The PDK used here is IHP SG13G2 with a modified .lib file: the timing, capacitance and power values were changed, while the .lef, .gds and wire RC files are unchanged. All results below are for the modified .lib, and differ from what the original PDK gives.

File: src/rtl/mem_arb_pkg.sv
// ----------------------------------------------------------------------------
// mem_arb_pkg
// Shared constants and types for the memory port arbiter.
//   MEM_DEPTH    : number of words the downstream memory implements
//   ERR_RDATA    : read data returned for a rejected out-of-range access
//   master_idx_t : index of a requesting master (up to 4 masters)
// ----------------------------------------------------------------------------
package mem_arb_pkg;

  localparam int unsigned MEM_DEPTH = 256;
  localparam logic [31:0] ERR_RDATA = 32'hDEAD_BEEF;

  typedef logic [1:0] master_idx_t;

endpackage

File: src/rtl/rr_arbiter.sv
// ----------------------------------------------------------------------------
// rr_arbiter
// Purely combinational round-robin selector. The search starts at the master
// after last_i and wraps, so the most recently granted master has lowest
// priority.
// Ports:
//   req_i     in  N  request vector
//   last_i    in  2  index of the most recently granted master
//   sel_oh_o  out N  one-hot selected master (all zero when no request)
//   sel_idx_o out 2  index of the selected master (0 when no request)
//   valid_o   out 1  at least one request is present
// ----------------------------------------------------------------------------
module rr_arbiter
  import mem_arb_pkg::*;
#(
  parameter int N = 2
) (
  input  logic [N-1:0] req_i,
  input  master_idx_t  last_i,
  output logic [N-1:0] sel_oh_o,
  output master_idx_t  sel_idx_o,
  output logic         valid_o
);

  always_comb begin
    // NOTE: every output gets a default before the search loop; without it a
    // path that skips the assignment would infer a latch.
    sel_oh_o  = '0;
    sel_idx_o = '0;
    valid_o   = 1'b0;
    // Outer loop walks priority distance, inner loop matches the master at
    // that distance; only constant indices are used on req_i.
    for (int d = 0; d < N; d++) begin
      for (int j = 0; j < N; j++) begin
        if (!valid_o && req_i[j] && (j == ((int'(last_i) + 1 + d) % N))) begin
          valid_o     = 1'b1;
          sel_idx_o   = master_idx_t'(j);
          sel_oh_o[j] = 1'b1;
        end
      end
    end
  end

endmodule

File: src/rtl/mem_port_arbiter.sv
// ----------------------------------------------------------------------------
// mem_port_arbiter
// Merges NUM_MASTERS OBI-style req/gnt/rvalid ports onto one single-port
// memory with round-robin arbitration. Read data is combinational on the
// address at grant time, so it is captured then and returned to the owning
// master alongside the memory's registered rvalid.
//
// Optional feature (macro MEM_ARB_ADDR_CHECK_EN): addresses >= MEM_DEPTH are
// not forwarded; the arbiter grants locally and answers next cycle with
// ERR_RDATA, pulsing addr_err_o.
//
// Ports:
//   clk, rst           clock, synchronous active-high reset
//   m_req_i/m_gnt_o    per-master request / same-cycle grant
//   m_rvalid_o         per-master response valid
//   m_addr_i/m_we_i/m_wdata_i  per-master request payload (flattened)
//   m_rdata_o          shared response data, qualified by m_rvalid_o
//   mem_*              memory-side OBI port
//   addr_err_o         (MEM_ARB_ADDR_CHECK_EN only) out-of-range response
//   protocol_err_o     sticky: memory rvalid with no pending response
// ----------------------------------------------------------------------------
module mem_port_arbiter
  import mem_arb_pkg::*;
#(
  parameter int NUM_MASTERS = 2,
  parameter int ADDR_W      = 32,
  parameter int DATA_W      = 32
) (
  input  logic                          clk,
  input  logic                          rst,
  input  logic [NUM_MASTERS-1:0]        m_req_i,
  output logic [NUM_MASTERS-1:0]        m_gnt_o,
  output logic [NUM_MASTERS-1:0]        m_rvalid_o,
  input  logic [NUM_MASTERS*ADDR_W-1:0] m_addr_i,
  input  logic [NUM_MASTERS-1:0]        m_we_i,
  input  logic [NUM_MASTERS*DATA_W-1:0] m_wdata_i,
  output logic [DATA_W-1:0]             m_rdata_o,
  output logic                          mem_req_o,
  input  logic                          mem_gnt_i,
  input  logic                          mem_rvalid_i,
  output logic [ADDR_W-1:0]             mem_addr_o,
  output logic                          mem_we_o,
  output logic [DATA_W-1:0]             mem_wdata_o,
  input  logic [DATA_W-1:0]             mem_rdata_i,
`ifdef MEM_ARB_ADDR_CHECK_EN
  output logic                          addr_err_o,
`endif
  output logic                          protocol_err_o
);

  master_idx_t              last_grant_q, last_grant_d;
  master_idx_t              owner_q, owner_d;
  logic                     pending_q, pending_d;
  logic [DATA_W-1:0]        rsp_data_q, rsp_data_d;
  logic                     post_rst_q;
  logic                     protocol_err_q, protocol_err_d;

  logic [NUM_MASTERS-1:0]   sel_oh;
  master_idx_t              sel_idx;
  logic                     any_req;
  logic [ADDR_W-1:0]        sel_addr;
  logic                     sel_we;
  logic [DATA_W-1:0]        sel_wdata;
  logic                     addr_bad;
  logic                     grant;
  logic                     rsp_fire;

  rr_arbiter #(
    .N (NUM_MASTERS)
  ) u_rr (
    .req_i     (m_req_i),
    .last_i    (last_grant_q),
    .sel_oh_o  (sel_oh),
    .sel_idx_o (sel_idx),
    .valid_o   (any_req)
  );

  assign sel_addr  = m_addr_i[int'(sel_idx)*ADDR_W +: ADDR_W];
  assign sel_we    = m_we_i[sel_idx];
  assign sel_wdata = m_wdata_i[int'(sel_idx)*DATA_W +: DATA_W];

`ifdef MEM_ARB_ADDR_CHECK_EN
  logic err_pending_q, err_pending_d;
  assign addr_bad = any_req && (sel_addr >= ADDR_W'(MEM_DEPTH));
`else
  assign addr_bad = 1'b0;
`endif

  // Payload is forced to zero while idle so the memory side is quiet.
  assign mem_req_o   = any_req & ~addr_bad;
  assign mem_addr_o  = any_req ? sel_addr  : '0;
  assign mem_we_o    = any_req & sel_we;
  assign mem_wdata_o = any_req ? sel_wdata : '0;

  // A rejected address is granted locally; otherwise the memory decides.
  assign grant   = any_req & (addr_bad | mem_gnt_i);
  assign m_gnt_o = grant ? sel_oh : '0;

  always_comb begin
    last_grant_d   = last_grant_q;
    owner_d        = owner_q;
    rsp_data_d     = rsp_data_q;
    pending_d      = 1'b0;
    protocol_err_d = protocol_err_q | (mem_rvalid_i & ~pending_q & ~post_rst_q);
    if (grant) begin
      last_grant_d = sel_idx;
      owner_d      = sel_idx;
      pending_d    = ~addr_bad;
      if (addr_bad)    rsp_data_d = DATA_W'(ERR_RDATA);
      else if (sel_we) rsp_data_d = '0;
      else             rsp_data_d = mem_rdata_i;
    end
  end

`ifdef MEM_ARB_ADDR_CHECK_EN
  assign err_pending_d = grant & addr_bad;
  assign addr_err_o    = err_pending_q & ~rst;
  // Responses are gated by rst so an outstanding one is dropped on reset.
  assign rsp_fire      = ~rst & ((mem_rvalid_i & pending_q) | err_pending_q);
`else
  assign rsp_fire      = ~rst & mem_rvalid_i & pending_q;
`endif

  assign m_rvalid_o     = rsp_fire ? (NUM_MASTERS'(1) << owner_q) : '0;
  assign m_rdata_o      = rsp_data_q;
  assign protocol_err_o = protocol_err_q;

  always_ff @(posedge clk) begin
    // NOTE: state registers use non-blocking assignments so every register
    // samples the pre-edge values regardless of statement order.
    if (rst) begin
      last_grant_q   <= master_idx_t'(NUM_MASTERS - 1);
      owner_q        <= '0;
      pending_q      <= 1'b0;
      rsp_data_q     <= '0;
      post_rst_q     <= 1'b1;
      protocol_err_q <= 1'b0;
`ifdef MEM_ARB_ADDR_CHECK_EN
      err_pending_q  <= 1'b0;
`endif
    end else begin
      last_grant_q   <= last_grant_d;
      owner_q        <= owner_d;
      pending_q      <= pending_d;
      rsp_data_q     <= rsp_data_d;
      post_rst_q     <= 1'b0;
      protocol_err_q <= protocol_err_d;
`ifdef MEM_ARB_ADDR_CHECK_EN
      err_pending_q  <= err_pending_d;
`endif
    end
  end

endmodule

File: config.mk
export PLATFORM = ihp-sg13g2
export DESIGN_NAME = mem_port_arbiter
export DESIGN_NICKNAME = d
export VERILOG_FILES = /design/src/rtl/mem_arb_pkg.sv /design/src/rtl/rr_arbiter.sv /design/src/rtl/mem_port_arbiter.sv
export SDC_FILE = /design/constraint.sdc
export NUM_CORES = 1
export LEC_CHECK = 0
export BUFFER_PORTS_ARGS = -buffer_cell sg13g2_buf_2
export CAP_MARGIN = 20
export CORE_ASPECT_RATIO = 0.9
export CORE_MARGIN = 17
export CORE_UTILIZATION = 37
export DETAILED_ROUTE_END_ITERATION = 8
export LIB_FILES = /design/modified/sg13g2_stdcell_typ_1p20V_25C.lib
export PLACE_DENSITY = 0.79
export SLEW_MARGIN = 20
export SYNTH_ARGS = -nofsm -noshare
export SYNTH_HDL_FRONTEND = slang
export SYNTH_HIERARCHICAL = 1
export SYNTH_SLANG_ARGS = --single-unit
File: constraint.sdc
create_clock -name clk -period 1.3 [get_ports clk]
set_input_delay 0.13 -clock clk [delete_from_list [all_inputs] [get_ports clk]]
set_output_delay 0.13 -clock clk [all_outputs]
set_load 0.1 [all_outputs]
File: ihp-sg13g2_excerpts/config.mk
# From ihp-sg13g2/config.mk (excerpt)
# A value set with ?= is a default, which the design's own settings replace.
export DONT_USE_CELLS += \
sg13g2_lgcp_1 \
sg13g2_sighold \
sg13g2_slgcp_1 \
sg13g2_dfrbp_2
export IO_PLACER_V ?= Metal2
export IO_PLACER_H ?= Metal3
export MIN_ROUTING_LAYER    ?= Metal2
export MAX_ROUTING_LAYER    ?= Metal5
File: ihp-sg13g2_excerpts/tech.lef
# From ihp-sg13g2/lef/sg13g2_tech.lef (excerpt)
LAYER Metal2
  TYPE ROUTING ;
  DIRECTION VERTICAL ;
  PITCH 0.48 ;
  WIDTH 0.20 ;
END Metal2
LAYER Metal3
  TYPE ROUTING ;
  DIRECTION HORIZONTAL ;
  PITCH 0.42 ;
  WIDTH 0.20 ;
END Metal3
LAYER Metal4
  TYPE ROUTING ;
  DIRECTION VERTICAL ;
  PITCH 0.48 ;
  WIDTH 0.20 ;
END Metal4
LAYER Metal5
  TYPE ROUTING ;
  DIRECTION HORIZONTAL ;
  PITCH 0.42 ;
  WIDTH 0.20 ;
END Metal5
# From ihp-sg13g2/lef/sg13g2_stdcell.lef (excerpt)
SITE CoreSite
  CLASS CORE ;
  SIZE 0.48 BY 3.78 ;
END CoreSite
File: ihp-sg13g2_excerpts/setRC.tcl
# From ihp-sg13g2/setRC.tcl (excerpt)
# kohm/um and pF/um, for estimates until the routed wires are extracted.
set_layer_rc -layer Metal2 -resistance 2.53519E-03 -capacitance 1.69121E-04
set_layer_rc -layer Metal3 -resistance 1.54329E-03 -capacitance 1.82832E-04
set_layer_rc -layer Metal4 -resistance 6.31424E-04 -capacitance 1.66454E-04
set_layer_rc -layer Metal5 -resistance 6.84051E-04 -capacitance 8.57431E-05
set_wire_rc -signal -resistance 2.07259E-03 -capacitance 1.73072E-04
set_wire_rc -clock -resistance 2.48603E-03 -capacitance 1.44812E-04
File: ihp-sg13g2_excerpts/modified/cells.lib
/* Modified .lib (not the original IHP SG13G2 values) */
/* Excerpt of the modified library that the flow read. It holds, for a selection of cell families,
   the type with the most instances after synthesis of run 1. It also covers part of the worst setup
   path after synthesis of run 1. Delay tables are given for some arcs of that path, cut to the rows
   and columns near its slews and loads. Of an arc's conditions, only those that set its delay on
   the path are kept. Further tables are examples, with their first few index points only. Other
   cells, attributes and tables are omitted. */
/* /design/modified/sg13g2_stdcell_typ_1p20V_25C.lib (modified) */
library (sg13g2_stdcell_typ_1p20V_25C) {
  delay_model : table_lookup;
  capacitive_load_unit (1,pf);
  leakage_power_unit : "1pW";
  time_unit : "1ns";
  voltage_unit : "1V";
  nom_voltage : 1.2;
  power_lut_template (POWER_7x7ds1) {
    variable_1 : input_transition_time;
    variable_2 : total_output_net_capacitance;
  }
  lu_table_template (TIMING_DELAY_7x7ds1) {
    variable_1 : input_net_transition;
    variable_2 : total_output_net_capacitance;
  }
  power_lut_template (passive_POWER_7x1ds1) {
    variable_1 : input_transition_time;
  }
  cell (sg13g2_a21oi_1) {
    area : 9.072;
    cell_leakage_power : 111.043;
    pin (Y) {
      direction : "output";
      function : "!((A1*A2)+B1)";
      timing () {
        related_pin : "B1";
        timing_sense : negative_unate;
        timing_type : combinational;
        when : "(A1 * !A2)";
        cell_rise (TIMING_DELAY_7x7ds1) {
          index_1 ("0.0186, 0.0966, 0.174");
          index_2 ("0.039, 0.0648, 0.108");
          values ( \
            "0.408059, 0.634995, 1.01461", \
            "0.461996, 0.689632, 1.06986", \
            "0.514514, 0.742084, 1.12262" \
          );
        }
      }
      internal_power () {
        related_pin : "B1";
        rise_power (POWER_7x7ds1) {
          index_1 ("0.0186, 0.0966, 0.174");
          index_2 ("0.001, 0.0234");
          values ( \
            "0.00357174, 0.00428438", \
            "0.00347707, 0.00388802", \
            "0.00372234, 0.0037661" \
          );
        }
      }
    }
    pin (A1) {
      direction : "input";
      capacitance : 0.00409893;
      rise_capacitance : 0.00406085;
      fall_capacitance : 0.00413701;
    }
    pin (A2) {
      direction : "input";
      capacitance : 0.00414731;
      rise_capacitance : 0.00421032;
      fall_capacitance : 0.0040843;
    }
    pin (B1) {
      direction : "input";
      capacitance : 0.00391447;
      rise_capacitance : 0.00401037;
      fall_capacitance : 0.00381859;
    }
  }
  cell (sg13g2_and2_1) {
    area : 9.072;
    cell_leakage_power : 210.543;
    pin (X) {
      direction : "output";
      function : "(A*B)";
      timing () {
        related_pin : "A";
        timing_sense : positive_unate;
        timing_type : combinational;
        cell_rise (TIMING_DELAY_7x7ds1) {
          index_1 ("0.0186, 0.0966");
          index_2 ("0.001, 0.0234");
          values ( \
            "0.110054, 0.224236", \
            "0.163489, 0.279287" \
          );
        }
      }
    }
    pin (A) {
      direction : "input";
      capacitance : 0.00254256;
      rise_capacitance : 0.00254437;
      fall_capacitance : 0.00254074;
    }
    pin (B) {
      direction : "input";
      capacitance : 0.00253612;
      rise_capacitance : 0.0025895;
      fall_capacitance : 0.00248274;
    }
  }
  cell (sg13g2_buf_1) {
    area : 7.2576;
    cell_leakage_power : 116.936;
    pin (X) {
      direction : "output";
      function : "A";
      timing () {
        related_pin : "A";
        timing_sense : positive_unate;
        timing_type : combinational;
        cell_fall (TIMING_DELAY_7x7ds1) {
          index_1 ("0.0186, 0.0966, 0.174");
          index_2 ("0.0234, 0.039, 0.0648");
          values ( \
            "0.14889, 0.197028, 0.276232", \
            "0.196148, 0.244377, 0.323645", \
            "0.22558, 0.27396, 0.353439" \
          );
        }
      }
    }
    pin (A) {
      direction : "input";
      capacitance : 0.00221812;
      rise_capacitance : 0.00224688;
      fall_capacitance : 0.00218937;
    }
  }
  cell (sg13g2_buf_2) {
    area : 9.072;
    pin (X) {
      direction : "output";
      function : "A";
      timing () {
        related_pin : "A";
        timing_sense : positive_unate;
        timing_type : combinational;
        cell_fall (TIMING_DELAY_7x7ds1) {
          index_1 ("0.0186, 0.0966");
          index_2 ("0.001, 0.0468");
          values ( \
            "0.0842458, 0.169144", \
            "0.134314, 0.221006" \
          );
        }
      }
    }
    pin (A) {
      direction : "input";
      capacitance : 0.00256687;
      rise_capacitance : 0.00260974;
      fall_capacitance : 0.00252401;
    }
  }
  cell (sg13g2_dfrbpq_1) {
    area : 48.9888;
    cell_leakage_power : 658.566;
    pin (Q) {
      direction : "output";
      function : "IQ";
      timing () {
        related_pin : "CLK";
        timing_sense : non_unate;
        timing_type : rising_edge;
        cell_rise (TIMING_DELAY_7x7ds1) {
          index_1 ("0.0186, 0.0966");
          index_2 ("0.001, 0.0234");
          values ( \
            "0.187574, 0.265867", \
            "0.23266, 0.311642" \
          );
        }
      }
    }
    pin (CLK) {
      direction : "input";
      capacitance : 0.00296356;
      rise_capacitance : 0.0031772;
      fall_capacitance : 0.0027143;
      internal_power () {
        rise_power (passive_POWER_7x1ds1) {
          index_1 ("0.0186, 0.0966, 0.174");
          values ( \
            "0.0178958, 0.01727, 0.0173128" \
          );
        }
      }
    }
    pin (D) {
      direction : "input";
      capacitance : 0.00151899;
      rise_capacitance : 0.0015082;
      fall_capacitance : 0.0015298;
    }
    pin (RESET_B) {
      direction : "input";
      capacitance : 0.00544273;
      rise_capacitance : 0.00545335;
      fall_capacitance : 0.00543387;
    }
    ff (IQ,IQN) {
      clear : "RESET_B'";
      clocked_on : "CLK";
      next_state : "D";
    }
  }
  cell (sg13g2_inv_1) {
    area : 5.4432;
    cell_leakage_power : 74.3438;
    pin (Y) {
      direction : "output";
      function : "!(A)";
      timing () {
        related_pin : "A";
        timing_sense : negative_unate;
        timing_type : combinational;
        cell_rise (TIMING_DELAY_7x7ds1) {
          index_1 ("0.0186, 0.0966");
          index_2 ("0.001, 0.0234");
          values ( \
            "0.0178913, 0.0738603", \
            "0.0346551, 0.11082" \
          );
        }
      }
    }
    pin (A) {
      direction : "input";
      capacitance : 0.00355564;
      rise_capacitance : 0.00361981;
      fall_capacitance : 0.00349148;
    }
  }
  cell (sg13g2_mux2_1) {
    area : 18.144;
    cell_leakage_power : 290.68;
    pin (X) {
      direction : "output";
      function : "(!S*A0)+(S*A1)";
      timing () {
        related_pin : "A0";
        timing_sense : positive_unate;
        timing_type : combinational;
        cell_rise (TIMING_DELAY_7x7ds1) {
          index_1 ("0.0186, 0.0966");
          index_2 ("0.001, 0.0234");
          values ( \
            "0.093315, 0.176728", \
            "0.135262, 0.219067" \
          );
        }
      }
    }
    pin (A0) {
      direction : "input";
      capacitance : 0.00272494;
      rise_capacitance : 0.00276655;
      fall_capacitance : 0.00268332;
    }
    pin (A1) {
      direction : "input";
      capacitance : 0.00282692;
      rise_capacitance : 0.00286836;
      fall_capacitance : 0.00278547;
    }
    pin (S) {
      direction : "input";
      capacitance : 0.0049493;
      rise_capacitance : 0.00499466;
      fall_capacitance : 0.00490395;
    }
  }
  cell (sg13g2_nand2_1) {
    area : 7.2576;
    cell_leakage_power : 67.4338;
    pin (Y) {
      direction : "output";
      function : "!(A*B)";
      internal_power () {
        related_pin : "B";
        rise_power (POWER_7x7ds1) {
          index_1 ("0.0186, 0.0966, 0.174");
          index_2 ("0.001, 0.0234");
          values ( \
            "0.00354858, 0.00381698", \
            "0.00327106, 0.00356933", \
            "0.0034827, 0.00345715" \
          );
        }
      }
    }
    pin (A) {
      direction : "input";
      capacitance : 0.00323224;
      rise_capacitance : 0.00327896;
      fall_capacitance : 0.00318553;
    }
    pin (B) {
      direction : "input";
      capacitance : 0.00333549;
      rise_capacitance : 0.00346755;
      fall_capacitance : 0.00320342;
    }
  }
  cell (sg13g2_nand2b_1) {
    area : 9.072;
    pin (Y) {
      direction : "output";
      function : "!(!A_N*B)";
      timing () {
        related_pin : "B";
        timing_sense : negative_unate;
        timing_type : combinational;
        cell_fall (TIMING_DELAY_7x7ds1) {
          index_1 ("0.174, 0.3294, 0.6408");
          index_2 ("0.001, 0.0234");
          values ( \
            "0.0709003, 0.186901", \
            "0.088367, 0.234784", \
            "0.111742, 0.309503" \
          );
        }
      }
    }
    pin (A_N) {
      direction : "input";
      capacitance : 0.00251124;
      rise_capacitance : 0.00254475;
      fall_capacitance : 0.00247773;
    }
    pin (B) {
      direction : "input";
      capacitance : 0.00338841;
      rise_capacitance : 0.00352096;
      fall_capacitance : 0.00325588;
    }
  }
  cell (sg13g2_nor3_1) {
    area : 9.072;
    cell_leakage_power : 69.4114;
    pin (Y) {
      direction : "output";
      function : "!(A+B+C)";
      timing () {
        related_pin : "A";
        timing_sense : negative_unate;
        timing_type : combinational;
        cell_rise (TIMING_DELAY_7x7ds1) {
          index_1 ("0.0186, 0.0966, 0.174");
          index_2 ("0.001, 0.0234");
          values ( \
            "0.113615, 0.407891", \
            "0.151463, 0.448416", \
            "0.174449, 0.480531" \
          );
        }
      }
    }
    pin (A) {
      direction : "input";
      capacitance : 0.00328197;
      rise_capacitance : 0.00323744;
      fall_capacitance : 0.00332648;
    }
    pin (B) {
      direction : "input";
      capacitance : 0.00329426;
      rise_capacitance : 0.00328379;
      fall_capacitance : 0.00330475;
    }
    pin (C) {
      direction : "input";
      capacitance : 0.00315965;
      rise_capacitance : 0.00324404;
      fall_capacitance : 0.00307526;
    }
  }
  cell (sg13g2_o21ai_1) {
    area : 9.072;
    cell_leakage_power : 139.304;
    pin (Y) {
      direction : "output";
      function : "!((A1+A2)*B1)";
      timing () {
        related_pin : "A1";
        timing_sense : negative_unate;
        timing_type : combinational;
        cell_rise (TIMING_DELAY_7x7ds1) {
          index_1 ("0.0186, 0.0966, 0.174");
          index_2 ("0.001, 0.0234");
          values ( \
            "0.0568153, 0.190083", \
            "0.0810461, 0.217627", \
            "0.0968014, 0.2412" \
          );
        }
      }
    }
    pin (A1) {
      direction : "input";
      capacitance : 0.00445045;
      rise_capacitance : 0.00457272;
      fall_capacitance : 0.00432817;
    }
    pin (A2) {
      direction : "input";
      capacitance : 0.00440959;
      rise_capacitance : 0.00465635;
      fall_capacitance : 0.00416283;
    }
    pin (B1) {
      direction : "input";
      capacitance : 0.00423671;
      rise_capacitance : 0.0043555;
      fall_capacitance : 0.00411792;
    }
  }
  cell (sg13g2_or2_1) {
    area : 9.072;
    pin (X) {
      direction : "output";
      function : "(A+B)";
      timing () {
        related_pin : "A";
        timing_sense : positive_unate;
        timing_type : combinational;
        cell_rise (TIMING_DELAY_7x7ds1) {
          index_1 ("0.0186, 0.0966, 0.174");
          index_2 ("0.108, 0.18, 0.3");
          values ( \
            "0.414129, 0.644936, 1.02959", \
            "0.457896, 0.689816, 1.07378", \
            "0.486525, 0.717607, 1.10244" \
          );
        }
      }
    }
    pin (A) {
      direction : "input";
      capacitance : 0.00338219;
      rise_capacitance : 0.00336924;
      fall_capacitance : 0.00339512;
    }
    pin (B) {
      direction : "input";
      capacitance : 0.00314705;
      rise_capacitance : 0.00321808;
      fall_capacitance : 0.00307602;
    }
  }
  cell (sg13g2_or3_1) {
    area : 12.7008;
    cell_leakage_power : 93.8807;
    pin (X) {
      direction : "output";
      function : "(A+B+C)";
    }
    pin (A) {
      direction : "input";
      capacitance : 0.0035541;
      rise_capacitance : 0.00356859;
      fall_capacitance : 0.00353961;
    }
    pin (B) {
      direction : "input";
      capacitance : 0.00346285;
      rise_capacitance : 0.0035132;
      fall_capacitance : 0.00341251;
    }
    pin (C) {
      direction : "input";
      capacitance : 0.00329222;
      rise_capacitance : 0.00342416;
      fall_capacitance : 0.00316029;
    }
  }
  cell (sg13g2_tiehi) {
    area : 7.2576;
    cell_leakage_power : 52.8402;
    pin (L_HI) {
      direction : "output";
      function : "1";
    }
  }
}
# results with the modified .lib
== Use of the excerpt's cells after synthesis of run 1 ==
{| class="wikitable"
|+ Instances and area
! cell !! count !! area (µm²)
|-
| nand2_1 || 102 || 740.3
|-
| a21oi_1 || 69 || 626.0
|-
| nand2b_1 || 66 || 598.8
|-
| dfrbpq_1 || 38 || 1,861.6
|-
| inv_1 || 35 || 190.5
|-
| o21ai_1 || 32 || 290.3
|-
| buf_1 || 17 || 123.4
|-
| buf_2 || 9 || 81.6
|-
| and2_1 || 5 || 45.4
|-
| nor3_1 || 2 || 18.1
|-
| mux2_1 || 1 || 18.1
|-
| or3_1 || 1 || 12.7
|-
| or2_1 || 1 || 9.1
|-
| tiehi || 1 || 7.3
|-
| types not in the excerpt (8) || 12 || 246.8
|-
| total || 391 || 4,869.8
|}

== Slew, load and delay along the worst setup path after synthesis of run 1 ==
OpenSTA, ideal clock, no wires.

* Kind: input port to output port
* Arrival at the input port: 0.1300 ns

{| class="wikitable"
|+ Arc by arc
! cell !! timing arc !! transitions !! input slew (ns) !! load (pF) !! cell delay (ns) !! arrival at the output (ns)
|-
| or2_1 || A to X || rise to rise || 0.0000 || 0.1197 || 0.4412 || 0.5712
|-
| nand2b_1 || B to Y || rise to fall || 0.5680 || 0.0025 || 0.1189 || 0.6901
|-
| buf_2 || A to X || fall to fall || 0.0860 || 0.0284 || 0.1792 || 0.8694
|-
| buf_1 || A to X || fall to fall || 0.0782 || 0.0382 || 0.2307 || 1.1001
|-
| a21oi_1 || B1 to Y || fall to rise || 0.1714 || 0.1000 || 1.0504 || 2.1504
|}

* Arrival time: 2.1504 ns
* Required time: 1.1700 ns
* Setup slack: -0.9804 ns

# results with the modified .lib
==> results of run 1 <==
metrics by stage:
stage / setup WS (ns) / area (um2)
after floorplan: -0.580 / 5910
after global placement: -0.269 / 10600
after detailed placement: -0.509 / 10600
after CTS: -0.531 / 11900
kinds of logic after synthesis:
family | count (synthesis) | synth area share, %
flops | 38 | 38.2
compound gates | 102 | 19.1
mux | 1 | 0.373
simple gates | 181 | 30.0
buf+inv | 67 | 12.0
other cells | 2 | 0.298
timing repair:
| action | 4_1_cts |
|---|---|
| gates resized for setup | 98 |
| hold buffers | 20 |
| setup buffers | 11 |
| pin swaps | 46 |
| setup endpoints to repair | 101 |
| endpoints found under the hold margin | 20 |
==> flow_summary.toml, run 1 <==
[place]
place_hpwl_um = 20300
gp_congestion = 0.570
post-place-cells = 731
place.port_buffers = 270

[floorplanning]
die_h_um = 143
io_pins = 271
die_x_um = 155
start_util_pct = 38.2
rows = 28

[yosys]
synth_cell_types = 22
synth_top_cells_by_count = "nand2_1 (102), a21oi_1 (69), nand2b_1 (66)"
synthCells = 391
yosysTopAreaCellShare_pct = 38.2
ys_ff_latch = 38
syn_area_per_cell_um2 = 12.5
synth.most_common_cell = "nand2_1"
synthesis.area_um2 = 4870
yosys-top-cells-area = "dfrbpq_1 (38%), nand2_1 (15%), a21oi_1 (13%)"
seq_area_frac_synth_pct = 38.2
yosys_warnings = 4
synth_area_leader_cell = "dfrbpq_1"
ys_dominant_reg_cell = "dfrbpq_1"

[run_status]
stop_stage = "global routing (5_1_grt)"
firstError = "[ERROR DPL-0033] detailed placement checks failed during check placement."
outcome = "stopped before the end"

[cts]
clkSinkCount = 38
cts-root-buf = "buf_4"
cts.htree.levels = 3
numCtsBuffers = 9
cts.path.max_buffers = 2

[sta]
grt-worst-endpoint = "mem_addr_o[10]"
worstEpCategory = "output port"

[global_routing]
antenna_found_initial = 0
grt_max_degree = 9
==> run 2, diff against run 1 <==
--- a/config.mk
+++ b/config.mk
@@ -7,12 +7,11 @@
 export LEC_CHECK = 0
 export BUFFER_PORTS_ARGS = -buffer_cell sg13g2_buf_2
 export CAP_MARGIN = 20
-export CORE_ASPECT_RATIO = 0.9
 export CORE_MARGIN = 17
-export CORE_UTILIZATION = 37
+export CORE_UTILIZATION = 40
 export DETAILED_ROUTE_END_ITERATION = 8
 export LIB_FILES = /design/modified/sg13g2_stdcell_typ_1p20V_25C.lib
-export PLACE_DENSITY = 0.79
+export PLACE_DENSITY_LB_ADDON = 0.15
 export SLEW_MARGIN = 20
 export SYNTH_ARGS = -nofsm -noshare
 export SYNTH_HDL_FRONTEND = slang
==> constraint.sdc (replaced) <==
create_clock -name clk -period 1.7 [get_ports clk]
set_input_delay 0.17 -clock clk [delete_from_list [all_inputs] [get_ports clk]]
set_output_delay 0.17 -clock clk [all_outputs]
set_load 0.1 [all_outputs]
# results with the modified .lib
==> flow_summary.toml, run 2 <==
[place]
dpl_cell_area_um2 = 9800
gp_congestion = 0.661
place.port_buffers = 270
place_hpwl_um = 17900

[worst_setup_path]
slowest_stage = "dfrbpq_2"
crit_fanout = 8
crit_arrival_ns = 1.83
worstSetupEndpointType = "output pin"
worstPathRequired_ns = 1.53
r2r_slack_ns = -0.08
path_delay_family = "buffers and inverters"
reg2reg_from = "last_grant_q[0]"
cp_slowest_stage_delay_ns = 0.26
crit_type = "flop to output pin"
crit_buf_inv = 5
start_kind = "flop"
r2r_cells = 7
cp_common_cell = "buf_16"
cp_num_cells = 8
critPathLaunch = "last_grant_q[0]"
crit_chain = "a21oi_2, buf_2, buf_8, buf_16, buf_16, nand2b_1, a21oi_2, buf_16"

[global_routing]
grt_pass1_vias = 4173
grt_overflow = 0
globalRouteTotalUtil_pct = 15.5
antenna_found_initial = 0
grt_max_degree = 9
grt_pass1_wl_um = 34900

[sta]
fin_ws_ns = -0.298
setup_viol = 94
tightest_slew_ns = 0.323
drv_fanout = 0
slew_viol_final = 0
relSlewSlack_pct = 87.1
skew_ns = 0.0141
hold_viol = 0
fin_crit_ns = 2.00
grt_setup_unrepaired = "yes"
fmax_ghz = 0.500
hold_slack_ns = 0.0374
finalCritPeriodShare_pct = 118

[yosys]
ys_dominant_reg_cell = "dfrbpq_1"
ys_ff_latch = 38
yosys_warnings = 4
yosys-top-cells-area = "dfrbpq_1 (38%), nand2_1 (15%), a21oi_1 (13%)"
yosysTopAreaCellShare_pct = 38.2
synth_area_leader_cell = "dfrbpq_1"
syn_area_per_cell_um2 = 12.5
seq_area_frac_synth_pct = 38.2
synthesis.area_um2 = 4870
synth_cell_types = 22
synthCells = 391
synth_top_cells_by_count = "nand2_1 (102), a21oi_1 (69), nand2b_1 (66)"
synth.most_common_cell = "nand2_1"

[floorplanning]
die_h_um = 144
die-area_um2 = 20800
core_area_um2 = 11600
die_x_um = 144
io_pins = 271
start_util_pct = 41.9
n_tap_cell = 0
rows = 28

[min_path]
min-delay-start = "mem_rdata_i[19]"
hp-class = "primary input to flop"
min_path_cells = 3

[finish]
seq_area_um2 = 1860
layout-drive-gt1-share_pct = 59.1
final_cell_mix = "buf_2 (218), nand2_1 (69), a21oi_2 (66), buf_16 (58), nand2b_1 (54)"
largest_reg_flops = 32
area_growth_pct = 127
multi_input_comb_area_um2 = 2960
nets = 913
fillCellCount = 194
final_area_um2 = 11100
final_common_cell = "buf_2"
diodes = 0

[detailed_routing]
drcViolationCount = 0
via_per_inst = 6.12
drt_pass1_iterations = 5
wl_per_cell_um = 38.5
antenna_left = 0
drt-initial-drc-count = 670
finalWirelength_um = 28700
vias = 4563

[run]
drv_cap = 0

[pwr]
ir_drop_v = 0.00555
p_per_area_nw_per_um2 = 394
power.total_uw = 4370
p_leak_uw = 0.241

[cts]
cts-root-buf = "buf_4"
clk_latency_ns = 0.34
numCtsBuffers = 9
cts-hold-fix-buffers = 0
path_clk_slew_ns = 0.06
clkSinkCount = 38
cts_tree = "done"
cts.htree.levels = 3
cts.path.max_buffers = 2

[run_status]
violations = "negative setup slack"
outcome = "complete, but fails checks"
[run 2: area by class of cell]
class | instances | area share [%]
repair buffers | 338 | 50.9
multi-input cells | 284 | 26.7
flip-flops and latches | 38 | 16.8
tie cells | 39 | 2.56
inverters | 35 | 1.72
clock buffers | 9 | 1.18
clock inverters | 2 | 0.0983
[run 2: cell families after synthesis]
kind of cell | Yosys count | share of synthesized area [%]
and+or+nand+nor | 181 | 30.0
DFF | 38 | 38.2
other | 2 | 0.298
buffers and inverters | 67 | 12.0
AOI/OAI and AO/OA | 102 | 19.1
muxes | 1 | 0.373
[run 2: stage by stage]
stage / util, % / setup TNS [ns] / setup slack (ns) / instances
final: 95.2 / -11.87 / -0.298 / 745
after floorplan: - / -0.522 / -0.261 / 428
after CTS: 91.4 / -4.66 / -0.160 / 737
after detailed placement: 84.2 / -1.59 / -0.101 / 723
after global routing: 95.2 / -20.49 / -0.387 / 745
after global placement: 84.2 / 0 / 0.0286 / 723
[run 2: path summary, 6_finish.rpt]
| path | to |
|---|---|
| max | mem_addr_o[17] |
| min | m_rdata_o[19] |
| max reg2reg | m_rdata_o[10] |
| min reg2reg | m_rdata_o[28] |
[run 2: worst reg2reg max path, stage by stage (launching register included)]
cell      delay [ns]
dfrbpq_2        0.25
a21oi_2         0.19
buf_1           0.20
buf_2           0.17
mux2_1          0.22
or3_2           0.27
buf_4           0.19
o21ai_1         0.13
[run 2: report_power, final]
| group | switching [uW] | internal [uW] |
|---|---|---|
| sequential | 15.6 | 2020 |
| clock | 220 | 272 |
| combinational | 895 | 946 |
| total | 1130 | 3240 |
[run 2: routing by layer]
layer	track usage [%]	share of wire [%]	up-vias	wire (um)
Metal3	21.6	39	429	11100
Metal2	42.3	48	2197	13900
Metal1	-	-	1931	-
Metal5	0	0.15	-	44
Metal4	0.613	13	6	3600
[run 2: timing repair]
| item | 4_1_cts | 5_1_grt |
|---|---|---|
| pin swaps | 31 | 44 |
| gates resized for setup | 97 | 61 |
| cloned | 0 | 0 |
| setup endpoints to repair | 65 | 96 |
| setup buffers | 3 | 10 |
No activity file was read; power rests on OpenSTA's default activity.
==> run 3, diff against run 2 <==
--- a/config.mk
+++ b/config.mk
@@ -5,13 +5,15 @@
 export SDC_FILE = /design/constraint.sdc
 export NUM_CORES = 1
 export LEC_CHECK = 0
-export BUFFER_PORTS_ARGS = -buffer_cell sg13g2_buf_2
 export CAP_MARGIN = 20
 export CORE_MARGIN = 17
 export CORE_UTILIZATION = 40
 export DETAILED_ROUTE_END_ITERATION = 8
+export DONT_BUFFER_PORTS = 1
+export GPL_TIMING_DRIVEN = 1
 export LIB_FILES = /design/modified/sg13g2_stdcell_typ_1p20V_25C.lib
 export PLACE_DENSITY_LB_ADDON = 0.15
+export SKIP_LAST_GASP = 1
 export SLEW_MARGIN = 20
 export SYNTH_ARGS = -nofsm -noshare
 export SYNTH_HDL_FRONTEND = slang
# results with the modified .lib
==> flow_summary.toml, run 3 (synthesis results as in run 2) <==
[global_routing]
grt_pass1_wl_um = 25800
antenna_found_initial = 0
globalRouteTotalUtil_pct = 11.3
grt_max_degree = 9
grt_overflow = 0
grt_pass1_vias = 3359

[detailed_routing]
finalWirelength_um = 18400
via_per_inst = 5.24
antenna_left = 0
wl_metal3_um = 7980
drt_pass1_iterations = 4
drcViolationCount = 0
metal4_length_um = 339
drt-initial-drc-count = 165
wl_metal2_um = 10100
wl_per_cell_um = 30.5
vias = 3161

[cts]
clk_latency_ns = 0.33
numCtsBuffers = 9
cts_tree = "done"
path_clk_slew_ns = 0.06
cts.path.max_buffers = 2
cts-root-buf = "buf_4"
cts.htree.levels = 3
clkSinkCount = 38

[finish]
layout-drive-gt1-share_pct = 42.1
final_cell_mix = "buf_8 (78), nand2_1 (71), a21oi_2 (66), nand2b_1 (62), buf_2 (44)"
diodes = 0
area_growth_pct = 86.5
postLayoutCoreUtil_pct = 78.1
nets = 771
largest_reg_flops = 32
final_common_cell = "buf_8"

[floorplanning]
core_area_um2 = 11600
start_util_pct = 41.9
rows = 28
io_pins = 271
die_h_um = 144
die-area_um2 = 20800
n_tap_cell = 0
die_x_um = 144

[pwr]
p_leak_uw = 0.284
p_seq_share_pct = 50.9
p_per_area_nw_per_um2 = 440
clkPwrFrac_pct = 12.2
ir_drop_v = 0.00902
p_sw_share_pct = 24.8
p_int_uw = 3000
comb_power_share_pct = 36.9
p_sw_uw = 991

[sta]
fin_crit_ns = 1.77
drv_fanout = 0
tightest_slew_ns = 0.576
fmax_ghz = 0.565
slew_viol_final = 0
fin_ws_ns = -0.0686
hold_slack_ns = 0.0366
setup_viol = 52
grt_setup_unrepaired = "yes"
hold_viol = 0
finalCritPeriodShare_pct = 104
relSlewSlack_pct = 77.0
skew_ns = 0.00588

[place]
gp_congestion = 0.691
place.port_buffers = 0
place_hpwl_um = 14200

[run_status]
outcome = "complete, but fails checks"
violations = "negative setup slack"

[worst_setup_path]
start_kind = "flop"
crit_type = "flop to output pin"
crit_fanout = 8
crit_arrival_ns = 1.60
worstSetupEndpointType = "output pin"
worstPathRequired_ns = 1.53

[run]
drv_cap = 0

[min_path]
hp-class = "primary input to flop"
-- run 3: area by class of cell --
| type | instances | area (um2) |
|---|---|---|
| clock buffer | 9 | 131 |
| clock inverter | 2 | 10.9 |
| fill | 449 | 2550 |
| inverter | 35 | 191 |
| multi-input combinational | 284 | 2900 |
| sequential | 38 | 1860 |
| tie | 39 | 283 |
| timing repair buffer | 196 | 3700 |
-- run 3: power by group through the flow --
| stage | combinational [uW] | sequential, uW | clock (uW) |
|---|---|---|---|
| final | 1470 | 2030 | 486 |
| after floorplan | 718 | 2170 | 0 |
| after detailed placement | 1220 | 2070 | 0 |
| after CTS | 1410 | 2030 | 491 |
| after global routing | 1520 | 2030 | 534 |
| after global placement | 1210 | 2060 | 0 |
-- run 3: final timing paths --
| kind | startpoint | endpoint | slack, ns | cells after the start |
|---|---|---|---|---|
| setup / recovery | last_grant_q[0] | mem_addr_o[12] | -0.07 | 7 |
| hold / removal | mem_gnt_i | pending_q | 0.04 | 2 |
| setup reg to reg | last_grant_q[0] | m_rdata_o[8] | 0.11 | 6 |
| hold reg to reg | m_rdata_o[11] | m_rdata_o[11] | 0.33 | 2 |
-- run 3: what timing repair did --
action	in CTS	in global routing
setup buffers	4	2
pin swaps	46	19
hold endpoints to repair	38	0
setup endpoints to repair	64	81
hold buffers	33	0
gates cloned	0	0
gates resized for setup	78	23
-- run 3: metal layers --
layer	global-route usage, %	up-vias	share of wire, %
Metal1	-	1644	-
Metal2	28.9	1444	55
Metal3	17.5	69	43
Metal4	0.153	4	1.8
Metal5	0	-	0.033
-- run 3: through the flow --
step	std cells	cell area [um2]	setup slack, ns	TNS (ns)	power [uW]
2_1_floorplan	428	5530	-0.261	-0.522	2890
3_3_place_gp	554	7540	0.117	0	3280
3_5_place_dp	554	7540	0.0455	0	3290
4_1_cts	602	8840	-0.0670	-2.27	3930
5_1_grt	603	9080	-0.174	-7.17	4090
6_report	603	9080	-0.0686	-1.24	3990
-- run 3: worst max-delay path, cell delays in order, from the launching register on --
cell      delay (ns)
dfrbpq_2        0.25
a21oi_2         0.11
buf_8           0.18
buf_16          0.14
buf_16          0.11
nand2b_1        0.10
a21oi_2         0.16
buf_8           0.22
==> run 4, diff against run 3 <==
--- a/config.mk
+++ b/config.mk
@@ -12,7 +12,7 @@
 export DONT_BUFFER_PORTS = 1
 export GPL_TIMING_DRIVEN = 1
 export LIB_FILES = /design/modified/sg13g2_stdcell_typ_1p20V_25C.lib
-export PLACE_DENSITY_LB_ADDON = 0.15
+export PLACE_DENSITY = 0.54
 export SKIP_LAST_GASP = 1
 export SLEW_MARGIN = 20
 export SYNTH_ARGS = -nofsm -noshare
# results with the modified .lib
==> flow_summary.toml, run 4 (synthesis results as in run 2) <==
[worst_setup_path]
crit_type = "flop to output pin"
worstSetupEndpointType = "output pin"
slowest_stage = "dfrbpq_2"
start_kind = "flop"
cp_slowest_stage_delay_ns = 0.25
worstPathRequired_ns = 1.53
crit_chain = "a21oi_2, buf_8, buf_16, buf_16, nand2b_2, a21oi_2, buf_8"
crit_arrival_ns = 1.59
r2r_slack_ns = 0.07
crit_fanout = 8

[cts]
cts.path.max_buffers = 2
cts_tree = "done"
numCtsBuffers = 9
clk_latency_ns = 0.32
clkSinkCount = 38
path_clk_slew_ns = 0.06
cts.htree.levels = 3
cts-root-buf = "buf_4"

[sta]
fin_crit_ns = 1.76
setup_viol = 63
fmax_ghz = 0.568
skew_ns = 0.00588
fin_ws_ns = -0.0616
relSlewSlack_pct = 75.9
drv_fanout = 0
hold_viol = 0
grt_setup_unrepaired = "yes"
slew_viol_final = 0
finalCritPeriodShare_pct = 104
tightest_slew_ns = 0.604
hold_slack_ns = 0.134
setup-tns-final_ns = -1.77

[floorplanning]
io_pins = 271
start_util_pct = 41.9
die-area_um2 = 20800
rows = 28
die_h_um = 144
core_area_um2 = 11600
die_x_um = 144
n_tap_cell = 0

[global_routing]
grt_pass1_wl_um = 25900
globalRouteTotalUtil_pct = 11.3
antenna_found_initial = 0
grt_pass1_vias = 3229
grt_overflow = 0
grt_max_degree = 9

[pwr]
power.total_uw = 3990
p_leak_uw = 0.275
ir_drop_v = 0.00773
p_per_area_nw_per_um2 = 431

[detailed_routing]
drt_pass1_iterations = 4
drt-initial-drc-count = 130
wl_metal2_um = 9980
metal4_length_um = 162
antenna_left = 0
drcViolationCount = 0
dr.max_layer_used = "Metal4"
wl_metal3_um = 7730
vias = 3066
finalWirelength_um = 17900
via_per_inst = 5.04
wl_per_cell_um = 29.4

[finish]
final_common_cell = "buf_8"
final_cell_mix = "buf_8 (83), a21oi_2 (66), nand2b_1 (62), nand2_2 (52), nand2_1 (50)"
diodes = 0
final_area_um2 = 9250
fillCellCount = 454
nets = 776
largest_reg_flops = 32
area_growth_pct = 89.9
layout-drive-gt1-share_pct = 45.6

[run]
drv_cap = 0

[run_status]
outcome = "complete, but fails checks"
violations = "negative setup slack"

[place]
dp_slack_ns = 0.0499
place_hpwl_um = 14200
dpl_cell_area_um2 = 7590
place.port_buffers = 0
gp_congestion = 0.676

[min_path]
hp-class = "primary input to flop"
[run 4: what timing repair did]
action                     in CTS  in global routing
hold buffers                   33                  0
setup endpoints to repair      64                 83
pin swaps                      45                 27
gates resized for setup        95                 26
hold endpoints to repair       38                  0
cloned                          0                  0
setup buffers                   5                  6
[run 4: layer usage]
| metal | GRT usage [%] | vias to the layer above |
|---|---|---|
| Metal1 | - | 1659 |
| Metal2 | 29.9 | 1376 |
| Metal3 | 17.0 | 31 |
| Metal4 | 0 | 0 |
| Metal5 | 0 | - |
[run 4: critical path, delay by kind of cell (launching register included)]
kind            cells  cell delay (ns)
flops               1             0.25
buf+inv             4             0.65
simple gates        1             0.11
compound gates      2             0.25
[run 4: area by class of cell]
cell class	count	area (um2)	share of cell area, %
inverters	35	191	2.06
tie cells	39	283	3.06
clock inverters	2	10.9	0.118
flip-flops and latches	38	1860	20.1
repair buffers	201	3800	41.0
clock buffers	9	131	1.41
multi-input cells	284	2980	32.2
[run 4: power by group]
group	total, uW	internal, uW	switching, uW
registers	2030	2020	13.0
clock network	469	271	197
logic	1490	722	764
[run 4: stage by stage]
stage,utilization (%),instances
floorplan,-,428
global placement,65.2,554
detailed placement,65.2,554
CTS,77.2,603
global route,79.5,608
finish,79.5,608
[run 4: path summary, 6_finish.rpt]
path | from | to | depth (start not counted)
min reg2reg | m_rdata_o[17] | m_rdata_o[17] | 2
min | rst | m_rdata_o[18] | 4
max | last_grant_q[0] | mem_wdata_o[21] | 7
max reg2reg | last_grant_q[0] | m_rdata_o[25] | 8
